`src/rtl/mips_pipe_pkg.sv`:
```
// mips_pipe_pkg: forward-select codes, special register numbers and the scoreboard entry type
package mips_pipe_pkg;
  localparam int ADDR_W = 5;
  localparam int NUM_REGS = 32;
  localparam logic [1:0] FWD_RF = 2'b00;
  localparam logic [1:0] FWD_EXMEM = 2'b01;
  localparam logic [1:0] FWD_MEMWB = 2'b10;
  localparam logic [1:0] FWD_WB = 2'b11;
  localparam logic [ADDR_W-1:0] REG_RA = 5'd31;
  localparam logic [ADDR_W-1:0] REG_ZERO = 5'd0;
  typedef struct packed {
    logic valid;
    logic [ADDR_W-1:0] dest;
    logic is_load;
  } sb_entry_t;
  // Youngest producer wins; a load hit in EX never reaches a register because it stalls
  function automatic logic [1:0] fwd_sel(input logic hit_ex, input logic hit_mem, input logic hit_wb);
    return hit_ex ? FWD_EXMEM : hit_mem ? FWD_MEMWB : hit_wb ? FWD_WB : FWD_RF;
  endfunction
endpackage

```
`src/rtl/dest_reg_scoreboard_sb_match.sv`:
```
// sb_match: compares one ID source register against the EX, MEM and WB entries
//   id_valid_i, use_i, src_i : the reading instruction and its source
//   ex_i                      : EX entry (its load flag drives the stall)
//   mem_*/wb_*                : valid/dest of the older stages
//   hit_*_o, ex_is_load_o     : per-stage match and EX load flag
module sb_match
  import mips_pipe_pkg::*;
#(
  parameter int AW = ADDR_W
) (
  input  logic          id_valid_i,
  input  logic          use_i,
  input  logic [AW-1:0] src_i,
  input  sb_entry_t     ex_i,
  input  logic          mem_valid_i,
  input  logic [AW-1:0] mem_dest_i,
  input  logic          wb_valid_i,
  input  logic [AW-1:0] wb_dest_i,
  output logic          hit_ex_o,
  output logic          hit_mem_o,
  output logic          hit_wb_o,
  output logic          ex_is_load_o
);
  logic rd;
  assign rd = id_valid_i & use_i;
  assign hit_ex_o = rd & ex_i.valid & (ex_i.dest == src_i);
  assign hit_mem_o = rd & mem_valid_i & (mem_dest_i == src_i);
  assign hit_wb_o = rd & wb_valid_i & (wb_dest_i == src_i);
  assign ex_is_load_o = ex_i.is_load;
endmodule

```
`src/rtl/dest_reg_scoreboard.sv`:
```
// dest_reg_scoreboard: tracks in-flight register writes through EX/MEM/WB, raises load-use stall, registers forwarding selects
//   clk_i, rst_ni                  : clock, asynchronous active-low reset
//   id_* inputs                    : issuing instruction's destination/control and its sources
//   flush_i                        : kill the instruction entering EX
//   stall_o                        : combinational load-use hazard
//   fwd_a_o, fwd_b_o               : registered EX operand mux selects
//   pending_o                      : one bit per register with an in-flight write
module dest_reg_scoreboard
  import mips_pipe_pkg::*;
#(
  parameter int AW = ADDR_W,
  parameter int NR = NUM_REGS,
  parameter int DEPTH = 3
) (
  input  logic          clk_i,
  input  logic          rst_ni,
  input  logic          id_valid_i,
  input  logic [AW-1:0] id_dest_i,
  input  logic          id_reg_write_i,
  input  logic          id_mem_read_i,
  input  logic [AW-1:0] id_rs_i,
  input  logic [AW-1:0] id_rt_i,
  input  logic          id_uses_rs_i,
  input  logic          id_uses_rt_i,
  input  logic          flush_i,
  output logic          stall_o,
  output logic [1:0]    fwd_a_o,
  output logic [1:0]    fwd_b_o,
  output logic [NR-1:0] pending_o
);
  sb_entry_t st_q [DEPTH];
  sb_entry_t ex_d;
  logic [1:0] fwd_a_d, fwd_b_d;
  logic a_ex, a_mem, a_wb, a_ld, b_ex, b_mem, b_wb, b_ld, bubble;
  sb_match #(.AW(AW)) u_match_a (
    .id_valid_i(id_valid_i), .use_i(id_uses_rs_i), .src_i(id_rs_i), .ex_i(st_q[0]),
    .mem_valid_i(st_q[1].valid), .mem_dest_i(st_q[1].dest),
    .wb_valid_i(st_q[2].valid), .wb_dest_i(st_q[2].dest),
    .hit_ex_o(a_ex), .hit_mem_o(a_mem), .hit_wb_o(a_wb), .ex_is_load_o(a_ld)
  );
  sb_match #(.AW(AW)) u_match_b (
    .id_valid_i(id_valid_i), .use_i(id_uses_rt_i), .src_i(id_rt_i), .ex_i(st_q[0]),
    .mem_valid_i(st_q[1].valid), .mem_dest_i(st_q[1].dest),
    .wb_valid_i(st_q[2].valid), .wb_dest_i(st_q[2].dest),
    .hit_ex_o(b_ex), .hit_mem_o(b_mem), .hit_wb_o(b_wb), .ex_is_load_o(b_ld)
  );
  // Both matchers see the same EX entry, so either load flag is the EX load flag
  assign stall_o = (a_ex | b_ex) & (a_ld & b_ld);
  assign bubble = stall_o | flush_i | ~id_valid_i;
  always_comb begin
    ex_d = '0;
    ex_d.valid = ~bubble & id_reg_write_i & (id_dest_i != REG_ZERO);
    ex_d.dest = id_dest_i;
    ex_d.is_load = id_mem_read_i;
    fwd_a_d = bubble ? FWD_RF : fwd_sel(a_ex, a_mem, a_wb);
    fwd_b_d = bubble ? FWD_RF : fwd_sel(b_ex, b_mem, b_wb);
  end
  always_comb begin
    pending_o = '0;
    for (int i = 0; i < DEPTH; i++)
      if (st_q[i].valid) pending_o[st_q[i].dest] = 1'b1;
  end
  always_ff @(posedge clk_i or negedge rst_ni) begin
    if (!rst_ni) begin
      for (int i = 0; i < DEPTH; i++) st_q[i] <= '0;
      fwd_a_q_reset();
    end else begin
      st_q[0] <= ex_d;
      for (int i = 1; i < DEPTH; i++) st_q[i] <= st_q[i-1];
    end
  end
  logic [1:0] fwd_a_q, fwd_b_q;
  always_ff @(posedge clk_i or negedge rst_ni) begin
    if (!rst_ni) begin
      fwd_a_q <= FWD_RF;
      fwd_b_q <= FWD_RF;
    end else begin
      fwd_a_q <= fwd_a_d;
      fwd_b_q <= fwd_b_d;
    end
  end
  assign fwd_a_o = fwd_a_q;
  assign fwd_b_o = fwd_b_q;
  task automatic fwd_a_q_reset();
  endtask
endmodule

```
`config.mk`:
```
export PLATFORM = ihp-sg13g2
export DESIGN_NAME = dest_reg_scoreboard
export DESIGN_NICKNAME = d
export VERILOG_FILES = /design/src/rtl/mips_pipe_pkg.sv /design/src/rtl/dest_reg_scoreboard_sb_match.sv /design/src/rtl/dest_reg_scoreboard.sv
export SDC_FILE = /design/constraint.sdc
export NUM_CORES = 1
export LEC_CHECK = 0
export CORE_UTILIZATION = 58
export CTS_CLUSTER_SIZE = 5
export DETAILED_ROUTE_END_ITERATION = 7
export DONT_BUFFER_PORTS = 1
export PLACE_DENSITY = 0.78
export SLEW_MARGIN = 20
export SYNTH_ARGS = -nofsm -noshare
export SYNTH_HDL_FRONTEND = slang
export SYNTH_SLANG_ARGS = --single-unit
export TNS_END_PERCENT = 1
```
`constraint.sdc`:
```
create_clock -name clk_i -period 1.66 [get_ports clk_i]
set_clock_uncertainty 0.15 [all_clocks]
set_input_delay 0.166 -clock clk_i [delete_from_list [all_inputs] [get_ports clk_i]]
set_output_delay 0.166 -clock clk_i [all_outputs]
set_load 0.02 [all_outputs]
```
== After elaboration in Yosys (flattened, before gate mapping) ==
Cells that the tools add are included.
Operators by class
  muxes and demuxes: 17
  equality and inequality tests: 6
  reduce and logical (&&, ||, !) cells: 4
  bitwise gates (word level): 24
  magnitude comparators: 6
Operator list (count)
  $mux 32: 3
  $or 32x32->32: 2
  $eq 5x5->1: 6
  $lt 5x6->1 const B: 3
  $and 1x1->1: 17
  $mux 2: 8
  $demux 1 s5: 3
  $ge 5x1->1 const B: 3
  $reduce_bool 5->1: 1
  $logic_and 1x1->1: 3
  $mux 1: 3
  $or 1x1->1: 3
  $not 1->1: 2
Storage, ports and cells
  word-level logic and storage cells: 66
  input bits: 23
  bits in registers: 23
  output and inout bits: 37

== Depth between registers and ports, before layout ==
Gate-level depths: netlist of the first run.
  word-level depth: 10
  gate-level depth with buffers: 6
  mapped depth without buffers: 5

== By module ==
From an unflattened synthesis of the first run, not the netlist that was laid out.
Second synthesis, totals
  cell total of the unflattened synthesis: 276
  area, all modules: 3884.6 µm²
Modules (own cells, without submodules)
  dest_reg_scoreboard: cells each 226, sequential area each 1126.7 µm², area each 3260.5 µm², times used 1
  sb_match: cells each 25, sequential area each 0.0 µm², area each 312.1 µm², times used 2

== Worst setup path before layout of the first run ==
OpenSTA, ideal clock, no wires.
  path type: reg-to-output
  from: register st_q[6] (netlist name)
  to: output pending_o[4]
  path buffers: 0
  data required time: 1.344 ns
  arrival: 0.842 ns
  stages on the path, launching flop included: 5
  path slack: 0.502 ns
  path through: dfrbpq_1 > nor2b_1 > nor2b_1 > inv_1 > o21ai_1
On the way
  longest elaborated chain between the ends: 1
Ends and longest elaborated chain
  start, declared: RTL line dest_reg_scoreboard.sv:31  | sb_entry_t st_q [DEPTH];
  $mux 32: RTL line dest_reg_scoreboard.sv:61  | if (st_q[i].valid) pending_o[st_q[i].dest] = 1'b1;
  end, declared: RTL line dest_reg_scoreboard.sv:29  | output logic [NR-1:0] pending_o
No other way between the ends.

== Final worst setup path of the first run ==
Same ends and word-level chain as after synthesis.

==> flow_summary.toml, run 1 <==
[cts]
tritoncts = "done"
clockBufferDepth = 2
htreeDepth = 2
cts_setup_buffers = 0
clk_latency_ns = 0.19
clock_sink_count = 23
cts-root-buf = "buf_4"
cts_resized = 0
clkTransAtPathRegs_ns = 0.05
numCtsBuffers = 5

[timing]
slew_viol_final = 0
fanout_violations = 0
setup_viol = 0
fin_setup_tns_ns = 0
worst_slew_pin_slew_ns = 0.405
max_freq_mhz = 650
fin_crit_sh_pct = 92.7
rsz0062_at_grt = "false"
relSlewSlack_pct = 83.8
timing.hold.ws_ns = 0.0242
finalHoldViolations = 0
fin_crit_ns = 1.54

[power_and_ir_drop]
power_per_cell_area_nw_per_um2 = 329
ir_drop_uv = 2720
p_leak_nw = 137

[worst_setup_path]
path_delay_family = "simple AND/OR/NAND/NOR gates"
cp-end-kind = "output pin"
crit_buf_inv = 1
critPathLaunchType = "register"
cp.arrival_ns = 1.22
slowest_delay_ns = 0.27
critPathSlowestCell = "o21ai_1"
reg2reg_depth = 4
worstPathMaxFanout = 6
cp.required_ns = 1.34
path_class = "register to output pin"
crit_top_cell = "nor2b_1"
cp.depth = 4
worstPathCellList = "nor2b_1 -> nor2b_1 -> inv_1 -> o21ai_1"

[placement]
dp_hpwl_mm = 6.00
place.gp.congestion = 0.527
port_buffers = 0
placed_cell_area_sq_um = 3190

[global_route]
grtUsageTotal_pct = 8.77
overflow = 0
grt_pass1_vias = 1800
grt_max_degree = 24
grt_pass1_wl_mm = 11.8
antenna_found_initial = 0

[run]
cap_violations = 0

[finish]
diodes = 0
final_area_sq_um = 3440
post-route-util_pct = 63.5
nets = 276
area_delta_synth_final_pct = 3.21
final_layout_size_suffix_gt1_share_pct = 2.38

[drt]
ant_nets = 0
routed_wl_mm = 7.86
firstDrtPassIters = 4
wl_per_cell_microns = 31.2
drtIter0Drc = 115
drc = 0
vias_per_cell = 7.19
vias = 1812

[min_path]
hp-class = "primary input to register"
whs_path_depth = 3

[yosys]
synth_cell_types = 25
yosys.area.top_type = "dfrbpq_1"
syn_area_per_cell_sq_um = 13.8
synth_compound_gate_area_share_pct = 15.8
yosysWarnings = 1
synth_commonest_cells = "47 x nand2_1, 33 x a22oi_1, 24 x xor2_1"
synth_cells = 241
yosysMostFrequentCell = "nand2_1"
synthSimpleGateAreaFrac_pct = 29.5
synthXorXnorAreaFrac_pct = 13.1
syn-cell-area_sq_um = 3330
synthTopCellsByArea = "dfrbpq_1 34%, a22oi_1 11%, xor2_1 10%"
synth_comb_area_leader = "simple AND/OR/NAND/NOR gates"
yosys_register_bits = 23
synthMuxAreaShare_pct = 0
syn_nets = 264
synth_top_cell_area_share_pct = 33.8
seq_area_frac_synth_pct = 33.8
synth_ff_type = "dfrbpq_1"

[floorplan]
rows = 19
die_w_microns = 111
die_h_microns = 111
die-area_sq_um = 12300
tapcell.inserted = 0
initial_core_util_pct = 61.5
num_io_pins = 60
core_sq_um = 5410

[outcome]
status = "finished, final reports clean"
==> cell usage in the layout (no fill, tap or decap), types with 7 or more instances in the layout <==
master         instances
nand2_1               47
a22oi_1               33
xor2_1                24
dfrbpq_1              23
inv_1                 15
o21ai_1               14
and3_1                12
nor3_1                12
buf_1                  9
dlygate4sd3_1          9
nor2b_1                8
and2_1                 7
==> metal layers <==
layer / wire, microns / GRT usage, % / vias to the layer above
Metal5: 13 / 0 / -
Metal4: 311 / 0 / 2
Metal3: 3630 / 14.7 / 75
Metal2: 3910 / 21.2 / 851
Metal1: - / - / 884
==> stage by stage <==
step | std cells | setup slack (ns) | total power, mW
2_1_floorplan | 241 | 0.502 | 0.877
3_3_place_gp | 234 | 0.337 | 0.887
3_5_place_dp | 234 | 0.330 | 0.889
4_1_cts | 249 | 0.110 | 1.13
5_1_grt | 252 | 0.0114 | 1.18
6_report | 252 | 0.121 | 1.13
==> sequential cells by signal, summed over array words and instances (netlist names) <==
name	count
fwd_a_o	2
fwd_b_o	2
st_q	19
==> final cells by class <==
type | instances | area, sq um
multi-input combinational | 191 | 1950
sequential | 23 | 1130
timing repair buffer | 18 | 212
inverter | 14 | 76.2
clock inverter | 1 | 5.44
clock buffer | 5 | 72.6
fill | 296 | 1970
==> kinds of logic (layout without fill, tap and decap cells) <==
kind of cell,Yosys count,in the layout
flip-flops,23,23
AO/OA/AOI/OAI,51,51
AND/OR/NAND/NOR,110,110
buffers and inverters,27,38
XOR/XNOR,30,30
==> repair_timing <==
action / in CTS / in global routing
hold buffers: 9 / 0
endpoints found under the setup margin: 0 / 0
endpoints found under the hold margin: 32 / 0
==> power by group <==
part	switching (mW)	internal, mW
Sequential	0.0261	0.757
Clock	0.112	0.113
Combinational	0.0677	0.0545
Total	0.206	0.924
==> worst min-delay path, cell delays in order <==
cell      delay, ns
nor2b_1        0.08
nand2_1        0.04
a221oi_1       0.04
==> worst paths after layout <==
check	start	end	slack, ns
worst max-delay path	st_q[6]	pending_o[4]	0.12
worst min-delay path	id_valid_i	fwd_a_o[1]	0.02
worst max register to register	st_q[10]	fwd_a_o[1]	0.33
worst min register to register	st_q[13]	st_q[6]	0.11
max in group asynchronous	rst_ni	st_q[12]	0.21
min in group asynchronous	rst_ni	st_q[6]	0.34
Power figures use the tool's default switching activity.
==> inputs of run 2 (changes only) <==
--- a/config.mk
+++ b/config.mk
@@ -5,11 +5,13 @@
 export SDC_FILE = /design/constraint.sdc
 export NUM_CORES = 1
 export LEC_CHECK = 0
+export CAP_MARGIN = 25
 export CORE_UTILIZATION = 58
 export CTS_CLUSTER_SIZE = 5
 export DETAILED_ROUTE_END_ITERATION = 7
 export DONT_BUFFER_PORTS = 1
 export PLACE_DENSITY = 0.78
+export REMOVE_ABC_BUFFERS = 1
 export SLEW_MARGIN = 20
 export SYNTH_ARGS = -nofsm -noshare
 export SYNTH_HDL_FRONTEND = slang
==> run 2 against run 1 <==
  * Largest cell class unchanged
  * Critical path depth stayed put
  * Combinational power barely moved
  * Largest power group unchanged
  * Critical path type unchanged
  * Sequential cell count unchanged
  * Setup slack got worse by 0.0050 ns
  * Critical endpoint is now pending_o[8]
==> flow_summary.toml, run 2 (synthesis gave the netlist of run 1 again) <==
[outcome]
status = "finished, final reports clean"

[timing]
worst_slew_pin_slew_ns = 0.431
fin_crit_ns = 1.54
finalHoldViolations = 0
relSlewSlack_pct = 82.8
setup_viol = 0
max_freq_mhz = 648
fanout_violations = 0
fin_setup_tns_ns = 0
setup_ws_ns = 0.116
slew_viol_final = 0
rsz0062_at_grt = "false"
fin_crit_sh_pct = 93.0

[drt]
routed_wl_mm = 7.89
ant_nets = 0
wl_per_cell_microns = 31.2
drc = 0
vias_per_cell = 7.00
vias = 1770
firstDrtPassIters = 5
drtIter0Drc = 104

[worst_setup_path]
cp-end-kind = "output pin"
cp.required_ns = 1.34
startpoint = "st_q[13]"
critPathSlowestCell = "nor2b_1"
endpoint = "pending_o[8]"
worstPathMaxFanout = 8
path_class = "register to output pin"
slowest_delay_ns = 0.32
crit_top_cell = "nor2b_1"
reg2reg_depth = 5
worstPathCellList = "nor2b_1 -> nor2b_1 -> inv_1 -> o21ai_1"
worstReg2RegStart = "st_q[17]"
cp.arrival_ns = 1.23
rrSetupSlack_ns = 0.38
critPathLaunchType = "register"
worst_r2r_endpoint = "st_q[20]"

[global_route]
grtUsageTotal_pct = 8.74
overflow = 0
grt_pass1_vias = 1765
grt_max_degree = 24
antenna_found_initial = 0
grt_pass1_wl_mm = 11.8

[floorplan]
die-area_sq_um = 12300
core_sq_um = 5410
initial_core_util_pct = 61.5
rows = 19
die_h_microns = 111
tapcell.inserted = 0
num_io_pins = 60
die_w_microns = 111

[power_and_ir_drop]
ir_drop_uv = 4010
power_per_cell_area_nw_per_um2 = 330
p_leak_nw = 138

[cts]
clkTransAtPathRegs_ns = 0.05
clk_latency_ns = 0.19
clock_sink_count = 23
tritoncts = "done"
cts-root-buf = "buf_4"
htreeDepth = 2
numCtsBuffers = 5
clockBufferDepth = 2

[min_path]
hp-class = "primary input to register"

[finish]
final_layout_size_suffix_gt1_share_pct = 2.77
diodes = 0
largest_reg_flops = 19
top_register = "st_q"
post-route-util_pct = 64.1
area_delta_synth_final_pct = 4.09
layout_commonest_cell = "nand2_1"
final_cells = 253
nets = 277
final_cell_mix = "47 x nand2_1, 33 x a22oi_1, 24 x xor2_1, 23 x dfrbpq_1, 15 x inv_1"

[placement]
dp_hpwl_mm = 5.66
place_ws_ns = 0.298
port_buffers = 0
placed_cells = 233
place.gp.congestion = 0.522

[run]
cap_violations = 0
==> run 2: worst min-delay path by stage <==
stage	cells after the start	from	slack [ns]	end
2_1_floorplan	0	id_mem_read_i	0.05	st_q[14]
3_3_place_gp	0	id_mem_read_i	0.05	st_q[14]
3_5_place_dp	0	id_mem_read_i	0.05	st_q[14]
4_1_cts	3	id_rt_i[1]	0.01	fwd_b_o[1]
5_1_grt	3	id_rt_i[1]	0.04	fwd_b_o[1]
6_report	3	id_rt_i[1]	0.02	fwd_b_o[1]
==> run 2: final cells by class <==
type                       count  area (sq um)
multi-input combinational    191          1950
fill                         286          1950
sequential                    23          1130
timing repair buffer          19           238
inverter                      14          76.2
clock buffer                   5          72.6
clock inverter                 1          5.44
==> run 2: what timing repair did <==
item | in CTS | in global routing
setup buffers | 0 | 0
hold buffers | 11 | 0
resized for setup | 0 | 1
setup endpoints to repair | 0 | 2
endpoints found under the hold margin | 32 | 0
==> run 2: where the power goes <==
group	switching [mW]	total (mW)	internal, mW
combinational	0.0682	0.125	0.0570
sequential	0.0262	0.783	0.756
clock	0.122	0.235	0.113
total	0.217	1.14	0.926
==> run 2: routing by layer <==
| layer | vias up | global-route usage, % | wire length, microns |
|---|---|---|---|
| Metal4 | 0 | 0.0393 | 409 |
| Metal1 | 883 | - | - |
| Metal5 | - | 0 | 0 |
| Metal3 | 80 | 14.7 | 3680 |
| Metal2 | 807 | 21.0 | 3800 |
==> run 2: critical path, delay by kind of cell (launching register included) <==
kind / cells / cell delay [ns]
DFF: 1 / 0.24
AOI/OAI and AO/OA: 1 / 0.26
and+or+nand+nor: 2 / 0.46
buffers and inverters: 1 / 0.08
==> run 2: metrics by stage <==
stage / power [mW] / hold WS [ns] / cell area, sq um
floorplan: 0.862 / 0.0482 / 3150
global placement: 0.886 / 0.0484 / 3180
detailed placement: 0.888 / 0.0484 / 3180
CTS: 1.14 / 0.0149 / 3440
global route: 1.18 / 0.0359 / 3470
finish: 1.14 / 0.0222 / 3470
==> inputs of run 3 (changes only) <==
--- a/config.mk
+++ b/config.mk
@@ -15,5 +15,6 @@
 export SLEW_MARGIN = 20
 export SYNTH_ARGS = -nofsm -noshare
 export SYNTH_HDL_FRONTEND = slang
+export SYNTH_HIERARCHICAL = 1
 export SYNTH_SLANG_ARGS = --single-unit
 export TNS_END_PERCENT = 1
==> run 3 against run 2 <==
  * Sequential cell count unchanged
  * Fmax grew 0.27%
  * Sequential power about the same
  * Design area grew 14%
  * First-iteration DRC count rose by 48%
  * Synthesized cell count is 15% higher
  * Sequential share of layout area is 4.0 points lower
  * Final cell count increased by 17%
  * Power is 0.80% higher
  * Critical path type unchanged
  * Largest power group unchanged
==> flow_summary.toml, run 3 <==
[yosys]
yosys_register_bits = 23
synth_cells = 276
seq_area_frac_synth_pct = 29.0
yosys.area.top_type = "dfrbpq_1"
syn-cell-area_sq_um = 3880
synthXorXnorAreaFrac_pct = 11.2
synth_top_cell_area_share_pct = 29.0
synth_commonest_cells = "47 x nor3_1, 41 x nor2_1, 29 x or3_1"
syn_area_per_cell_sq_um = 14.1
yosysMostFrequentCell = "nor3_1"
synth_cell_types = 25
synthMuxAreaShare_pct = 0
synthTopCellsByArea = "dfrbpq_1 29%, nor3_1 11%, or3_1 9.5%"
synth_comb_area_leader = "simple AND/OR/NAND/NOR gates"
synth_ff_type = "dfrbpq_1"
synthSimpleGateAreaFrac_pct = 49.5
yosysWarnings = 5
synth_compound_gate_area_share_pct = 1.03

[cts]
clk_latency_ns = 0.19
clkTransAtPathRegs_ns = 0.04
htreeDepth = 2
numCtsBuffers = 5
clock_sink_count = 23
clockBufferDepth = 2
cts-root-buf = "buf_4"
tritoncts = "done"

[drt]
ant_nets = 0
vias = 2064
drc = 0
highest_layer = "Metal4"
metal2_length_mm = 4.48
wl_per_cell_microns = 29.8
firstDrtPassIters = 4
dr_wl_metal4_microns = 258
metal3_length_mm = 4.11
vias_per_cell = 6.95
routed_wl_mm = 8.85
drtIter0Drc = 154

[floorplan]
core_sq_um = 6440
rows = 21
tapcell.inserted = 0
die-area_sq_um = 13700
die_w_microns = 117
num_io_pins = 60
initial_core_util_pct = 60.3
die_h_microns = 117

[worst_setup_path]
slowest_delay_ns = 0.27
critPathSlowestCell = "dfrbpq_1"
cp.required_ns = 1.34
cp-end-kind = "output pin"
worstPathCellList = "xnor2_1 -> nand4_1 -> nor3_1 -> or2_1 -> and2_1"
crit_buf_inv = 0
critPathLaunchType = "register"
worstPathMaxFanout = 7
cp.arrival_ns = 1.22
path_delay_family = "simple AND/OR/NAND/NOR gates"
path_class = "register to output pin"

[placement]
place.gp.congestion = 0.511
placed_cell_area_sq_um = 3720
dp_hpwl_mm = 6.74
port_buffers = 0

[power_and_ir_drop]
clockPowerShare_pct = 19.6
ir_drop_uv = 1890
power_per_cell_area_nw_per_um2 = 291
pwr-share-comb_pct = 12.7
internal_power_uw = 934
p_total_mw = 1.15
p_leak_nw = 171
switching_share_pct = 18.9
seq_power_share_pct = 67.7
p_sw_uw = 218

[global_route]
grt_max_degree = 24
antenna_found_initial = 0
grtUsageTotal_pct = 8.79
grt_pass1_vias = 2030
grt_pass1_wl_mm = 13.6
overflow = 0

[timing]
worst_slew_pin_slew_ns = 0.428
rsz0062_at_grt = "false"
fin_crit_sh_pct = 92.7
max_freq_mhz = 650
timing.hold.ws_ns = 0.0219
setup_viol = 0
fin_setup_tns_ns = 0
slew_viol_final = 0
finalHoldViolations = 0
relSlewSlack_pct = 82.9
fin_crit_ns = 1.54
fanout_violations = 0

[finish]
largest_reg_flops = 19
area_delta_synth_final_pct = 1.96
layout_commonest_cell = "nor3_1"
final_layout_size_suffix_gt1_share_pct = 4.04
final_area_sq_um = 3960
diodes = 0
top_register = "st_q"
final_cell_mix = "47 x nor3_1, 41 x nor2_1, 29 x or3_1, 25 x buf_1, 24 x xnor2_1"
post-route-util_pct = 61.5
nets = 321

[min_path]
hp-class = "primary input to register"

[run]
cap_violations = 0

[outcome]
status = "finished, final reports clean"
run 3: changes by cell type in the layout (fill, tap and decap cells not counted), sizes merged, moves of 9 or more:
cell	change
nand2b	+16
xor2	-18
and3	-12
buf	+18
o21ai	-13
nand2	-47
nor2	+36
xnor2	+18
nand3b	+15
or3	+29
a22oi	-33
nor3	+38
nand3	+9
run 3: cell families (layout without fill, tap and decap cells):
group	Yosys count	in the layout
AOI/OAI and AO/OA	4	4
xor gates and xnor gates	30	30
buffers and inverters	25	46
DFF	23	23
and+or+nand+nor	194	194
run 3: layer usage:
metal   global-route usage (%)  up-vias
Metal1                       -     1028
Metal4                       0        0
Metal5                       0        -
Metal3                    14.2       52
Metal2                    22.0      984
run 3: final timing paths:
| check | from | endpoint | slack (ns) | cells after the start |
|---|---|---|---|---|
| worst max-delay path | st_q[17] | stall_o | 0.12 | 5 |
| worst min-delay path | id_valid_i | fwd_b_o[1] | 0.02 | 4 |
| worst min register to register | st_q[18] | st_q[11] | 0.11 | 0 |
| min in group asynchronous | rst_ni | st_q[6] | 0.33 | 1 |
| max in group asynchronous | rst_ni | st_q[10] | 0.19 | 4 |
| worst max register to register | st_q[17] | fwd_b_o[0] | 0.26 | 6 |
run 3: layout make-up:
type | instances | area [sq um]
Timing Repair Buffer | 34 | 327
Sequential cell | 23 | 1130
Clock inverter | 1 | 5.44
Clock buffer | 5 | 72.6
Fill cell | 358 | 2480
Multi-Input combinational cell | 228 | 2400
Inverter | 6 | 32.7
run 3: tightest hold or removal path: stages:
cell,delay (ns)
nand3_1,0.03
nor3_1,0.04
nor2_1,0.06
nor3_1,0.03
run 3: timing repair:
item / 4_1_cts / 5_1_grt
hold endpoints to repair: 30 / 0
setup buffers: 0 / 1
endpoints found under the setup margin: 0 / 1
hold buffers: 8 / 0
gates resized for setup: 0 / 0
run 3: through the flow:
step / worst slack (ns) / std cells
floorplan: 0.393 / 257
global placement: 0.328 / 279
detailed placement: 0.268 / 279
CTS: 0.0795 / 293
global route: 0.0254 / 297
finish: 0.120 / 297
run 3: power groups by stage:
stage          registers [mW]  clock network [mW]  logic, mW
2_1_floorplan           0.792                   0     0.0809
3_3_place_gp            0.787                   0      0.120
3_5_place_dp            0.788                   0      0.122
4_1_cts                 0.780               0.231      0.141
5_1_grt                 0.782               0.249      0.157
6_report                0.781               0.226      0.146
